$ cat config.mk
export PLATFORM = asap7
export DESIGN_NAME = mem_unit
export DESIGN_NICKNAME = d
export VERILOG_FILES = /design/src/rtl/mem_unit.sv
export SDC_FILE = /design/constraint.sdc
export NUM_CORES = 2
export LEC_CHECK = 0
export BUFFER_PORTS_ARGS = -buffer_cell BUFx2_ASAP7_75t_R
export CORE_MARGIN = 1.5
export CORE_UTILIZATION = 35
export CORNER = BC
export CTS_CLUSTER_SIZE = 20
export DETAILED_ROUTE_END_ITERATION = 10
export PLACE_DENSITY = 0.63
export SLEW_MARGIN = 20
export SYNTH_ARGS = -nofsm -noshare
export SYNTH_HDL_FRONTEND = slang
export SYNTH_SLANG_ARGS = --single-unit
$ cat constraint.sdc
# times in ps, capacitances in fF
create_clock -name clk -period 9390 [get_ports clk]
set_input_delay 1878 -clock clk [delete_from_list [all_inputs] [get_ports clk]]
set_output_delay 1878 -clock clk [all_outputs]
set_load 3 [all_outputs]
$ cat src/rtl/mem_unit.sv
// Data-memory responder for the load/store reservation stations: one request at a time,
// fixed per-operation latency, completion held until the requester withdraws.
module mem_unit #(
    parameter int ADDR_BITS  = 5,
    parameter int LD_LATENCY = 3,
    parameter int ST_LATENCY = 2
) (
    input  logic        clk,
    input  logic        rst,
    input  logic [1:0]  control,
    input  logic [63:0] mem_address,
    input  logic [63:0] mem_data,
    input  logic [3:0]  mem_tag,
    output logic        mem_ready,
    output logic [63:0] ld_data,
    output logic [3:0]  done_tag,
    output logic        done_is_ld,
    output logic        busy
);

    localparam int DEPTH = 1 << ADDR_BITS;
    localparam int CNT_W = 8;

    typedef enum logic [1:0] {
        ST_IDLE = 2'b00,
        ST_BUSY = 2'b01,
        ST_DONE = 2'b10
    } state_t;

    state_t                 state_r;
    logic [CNT_W-1:0]       cnt_r;
    logic [3:0]             tag_r;
    logic                   is_ld_r;
    logic [ADDR_BITS-1:0]   idx_r;
    logic [63:0]            data_r;
    logic [63:0]            mem_r [DEPTH];

    logic                   is_req_s;
    logic                   withdraw_s;
    logic [ADDR_BITS-1:0]   idx_s;
    logic                   unused_addr_s;

    // Request decode; control[1] set means idle (both 2'b11 and 2'b10).
    assign is_req_s      = (control == 2'b01) || (control == 2'b00);
    assign withdraw_s    = control[1] || (mem_tag != tag_r);
    assign idx_s         = mem_address[ADDR_BITS+2:3];
    assign unused_addr_s = ^{mem_address[63:ADDR_BITS+3], mem_address[2:0]};

    // Request FSM, memory array and registered completion outputs.
    always_ff @(posedge clk or posedge rst) begin
        if (rst) begin
            state_r    <= ST_IDLE;
            cnt_r      <= {CNT_W{1'b0}};
            tag_r      <= 4'd0;
            is_ld_r    <= 1'b0;
            idx_r      <= {ADDR_BITS{1'b0}};
            data_r     <= 64'd0;
            mem_ready  <= 1'b0;
            ld_data    <= 64'd0;
            done_tag   <= 4'd0;
            done_is_ld <= 1'b0;
            busy       <= 1'b0;
            for (int i = 0; i < DEPTH; i++) begin
                mem_r[i] <= 64'd0;
            end
        end else begin
            case (state_r)
                ST_IDLE: begin
                    if (is_req_s) begin
                        tag_r   <= mem_tag;
                        is_ld_r <= control[0];
                        idx_r   <= idx_s;
                        data_r  <= mem_data;
                        cnt_r   <= control[0] ? CNT_W'(LD_LATENCY - 1)
                                              : CNT_W'(ST_LATENCY - 1);
                        busy    <= 1'b1;
                        state_r <= ST_BUSY;
                    end else begin
                        busy    <= 1'b0;
                    end
                end
                ST_BUSY: begin
                    // An abort on the final counting edge still suppresses the store.
                    if (withdraw_s) begin
                        busy    <= 1'b0;
                        state_r <= ST_IDLE;
                    end else if (cnt_r == {CNT_W{1'b0}}) begin
                        if (is_ld_r) begin
                            ld_data <= mem_r[idx_r];
                        end else begin
                            mem_r[idx_r] <= data_r;
                        end
                        mem_ready  <= 1'b1;
                        done_tag   <= tag_r;
                        done_is_ld <= is_ld_r;
                        state_r    <= ST_DONE;
                    end else begin
                        cnt_r <= cnt_r - CNT_W'(1);
                    end
                end
                ST_DONE: begin
                    if (withdraw_s) begin
                        mem_ready  <= 1'b0;
                        done_tag   <= 4'd0;
                        done_is_ld <= 1'b0;
                        busy       <= 1'b0;
                        state_r    <= ST_IDLE;
                    end else begin
                        mem_ready  <= 1'b1;
                    end
                end
                default: begin
                    mem_ready  <= 1'b0;
                    done_tag   <= 4'd0;
                    done_is_ld <= 1'b0;
                    busy       <= 1'b0;
                    state_r    <= ST_IDLE;
                end
            endcase
        end
    end

endmodule

==> flow_summary.json <==
{
  "grt_max_degree": 132,
  "status": "finished with violations",
  "cellLeakagePower_nw": 1110,
  "crit_path_end_kind": "asynchronous set/reset pin",
  "clkLatencyLatePin_ps": 102,
  "cts_hold_buf": 0,
  "gr-total-overflow": 0,
  "drt-vias-per-instance": 8.72,
  "synth_top_area_share_pct": 48.6,
  "cp.arrival_ps": 2476,
  "die_area_um2": 5340,
  "pin_count": 207,
  "vias": 121000,
  "ys.flop_type": "DFFASRHQNx1",
  "drive_gt1_share_pct": 31.8,
  "synth_common_cells": "DFFASRHQNx1 (2203), AND2x2 (2095), AOI21x1 (2050)",
  "diodes": 0,
  "critPathKind": "in -> async",
  "fin_util_pct": 37.5,
  "grt_pass1_vias": 99600,
  "post-route-period-util_pct": 25.2,
  "peakVddDrop_v": 0.000221,
  "worst_pin_slew_ps": 325,
  "yosysWarnings": 1,
  "ys_seq_elements": 2203,
  "syn_inst": 11400,
  "numCtsBuffers": 134,
  "cts_setup_buffers": 0,
  "max_cap_violations": 0,
  "drc_errors": 0,
  "syn_area_um2": 1720,
  "grt_pass1_wl_mm": 70.6,
  "power.density_nw_per_um2": 440,
  "cts_tree": "done",
  "tns_ps": 0,
  "drt_wl_total_mm": 51.3,
  "fp.dieW_um": 73.1,
  "grt_usage_pct": 11.1,
  "n_fill_cell": 22400,
  "gp_congestion": 0.569,
  "fmax_mhz": 423,
  "synth_cell_types": 35,
  "area_growth_pct": 6.86,
  "critPathRequiredTime_ps": 9504,
  "cp_max_fo": 91,
  "drt-pass1-iter-count": 5,
  "fin_nets": 13200,
  "htree_levels": 4,
  "rows": 259,
  "yosysTopAreaCell": "DFFASRHQNx1",
  "detail-route-antenna-nets": 0,
  "yosysMostFrequentCell": "DFFASRHQNx1",
  "core_um2": 4900,
  "slew_headroom_pct": -1.60,
  "slew_violations": 11,
  "rsz0062_at_grt": "no",
  "cts_resized": 0,
  "drt-initial-drc-count": 3289,
  "clkSinkCount": 2203,
  "holdWs_ps": 39.2,
  "avgSynthCellArea_um2": 0.150,
  "async_reset_ff_share_pct": 100,
  "violations": "slew limit",
  "clk_pin_slew_ps": 13,
  "fin_crit_ps": 2362,
  "start_kind": "input port",
  "yosysSeqAreaShare_pct": 48.6,
  "dieHeight_um": 73.1,
  "fin_skew_ps": 11.4,
  "port_buffers": 147,
  "hpwl_mm": 27.2,
  "cts_buffer_depth": 4,
  "setup_viol": 0,
  "synth.area.top_cells": "DFFASRHQNx1 (49%), AOI21x1 (14%), AND2x2 (11%)",
  "detail_route.wl_per_cell_um": 3.71,
  "hp-class": "reg -> reg",
  "start_util_pct": 35.1,
  "finalHoldViolCount": 0,
  "root_buffer": "BUFx16f"
}
## flip-flops by register name, indices dropped and copies added, names as in the netlist
signal	cells
busy	1
cnt_r	8
data_r	64
done_is_ld	1
done_tag	4
idx_r	5
is_ld_r	1
ld_data	64
mem_r	2048
mem_ready	1
state_r	2
tag_r	4
## metal layers
metal / routed length, um / GRT usage, %
M5: 1210 / 1.71
M2: 17700 / 26.4
M7: 0 / 0
M4: 7300 / 3.12
M3: 25000 / 23.0
M6: 34 / 0.0171
## area by class of cell
class | instances | area, um2 | area share [%]
Clock inverter | 12 | 2.54 | 0.138
Tap cell | 779 | 22.7 | 1.24
Sequential cell | 2203 | 835 | 45.5
Inverter | 852 | 37.4 | 2.04
Multi-Input combinational cell | 7254 | 747 | 40.7
Tie cell | 2203 | 96.4 | 5.24
Clock buffer | 156 | 60.3 | 3.28
Timing Repair Buffer | 371 | 35.6 | 1.94
## cells in the final DEF (no fill, tap or decap), types with 6 or more instances in the layout
| cell type | Yosys | layout |
|---|---|---|
| AND2x2 | 2095 | 2063 |
| AND2x4 | 0 | 32 |
| AND3x1 | 31 | 27 |
| AND4x1 | 19 | 19 |
| AND5x1 | 7 | 6 |
| AND5x2 | 5 | 6 |
| AO21x1 | 73 | 73 |
| AO32x1 | 35 | 35 |
| AO33x2 | 101 | 101 |
| AOI21x1 | 2050 | 2050 |
| BUFx16f | 0 | 28 |
| BUFx2 | 669 | 159 |
| BUFx24 | 0 | 120 |
| BUFx3 | 212 | 167 |
| BUFx6f | 226 | 46 |
| DFFASRHQNx1 | 2203 | 2203 |
| INVx1 | 850 | 848 |
| NAND2x1 | 1239 | 1239 |
| NAND3x2 | 30 | 32 |
| OA211x2 | 766 | 766 |
| OA21x2 | 523 | 523 |
| OAI21x1 | 61 | 61 |
| OAI22x1 | 6 | 6 |
| OR2x2 | 63 | 63 |
| OR4x1 | 63 | 63 |
| OR5x1 | 65 | 65 |
| TIEHIx1 | 1 | 2203 |
## cell families after synthesis
| family | Yosys count | synth area share (%) |
|---|---|---|
| compound gates | 3618 | 24.2 |
| xor+xnor | 5 | 0.0466 |
| buf+inv | 1966 | 8.11 |
| flops | 2203 | 48.6 |
| other cells | 1 | 0.00254 |
| simple gates | 3631 | 19.1 |
## report_power, final
group          total (mW)  internal [mW]  switching, mW
clock network       0.326          0.194          0.132
registers           0.314          0.310        0.00357
logic               0.169         0.0581          0.110
total               0.809          0.562          0.246
## metrics by stage
step	worst slack, ps	power, mW	cells	area, um2
after CTS	7104	0.807	13800	1830
final	7028	0.809	13800	1840
after global routing	7027	0.825	13800	1840
after floorplan	3234	0.569	13600	1820
after detailed placement	6984	0.487	13700	1770
after global placement	6992	0.487	13700	1770
## worst paths after layout
path / from / end / slack (ps) / cells past startpoint
max in group clk: mem_tag[1] / mem_r[1361]$_DFFE_PP0P_ / 7106 / 8
hold / removal: cnt_r[7]$_DFFE_PP0P_ / cnt_r[7]$_DFFE_PP0P_ / 39 / 1
hold reg to reg: cnt_r[7]$_DFFE_PP0P_ / cnt_r[7]$_DFFE_PP0P_ / 39 / 1
min in group asynchronous: rst / data_r[58]$_DFFE_PP0P_ / 1784 / 2
setup / recovery: rst / mem_r[1510]$_DFFE_PP0P_ / 7028 / 9
setup reg to reg: idx_r[1]$_DFFE_PP0P_ / ld_data[16]$_DFFE_PP0P_ / 8683 / 8
## critical path, cell delays in order
cell    delay (ps)
BUFx2           13
INVx3           20
BUFx3           35
BUFx3           51
BUFx3           64
BUFx6f          44
BUFx3           57
BUFx6f          42
BUFx3           72
(Power assumes the default switching activity.)
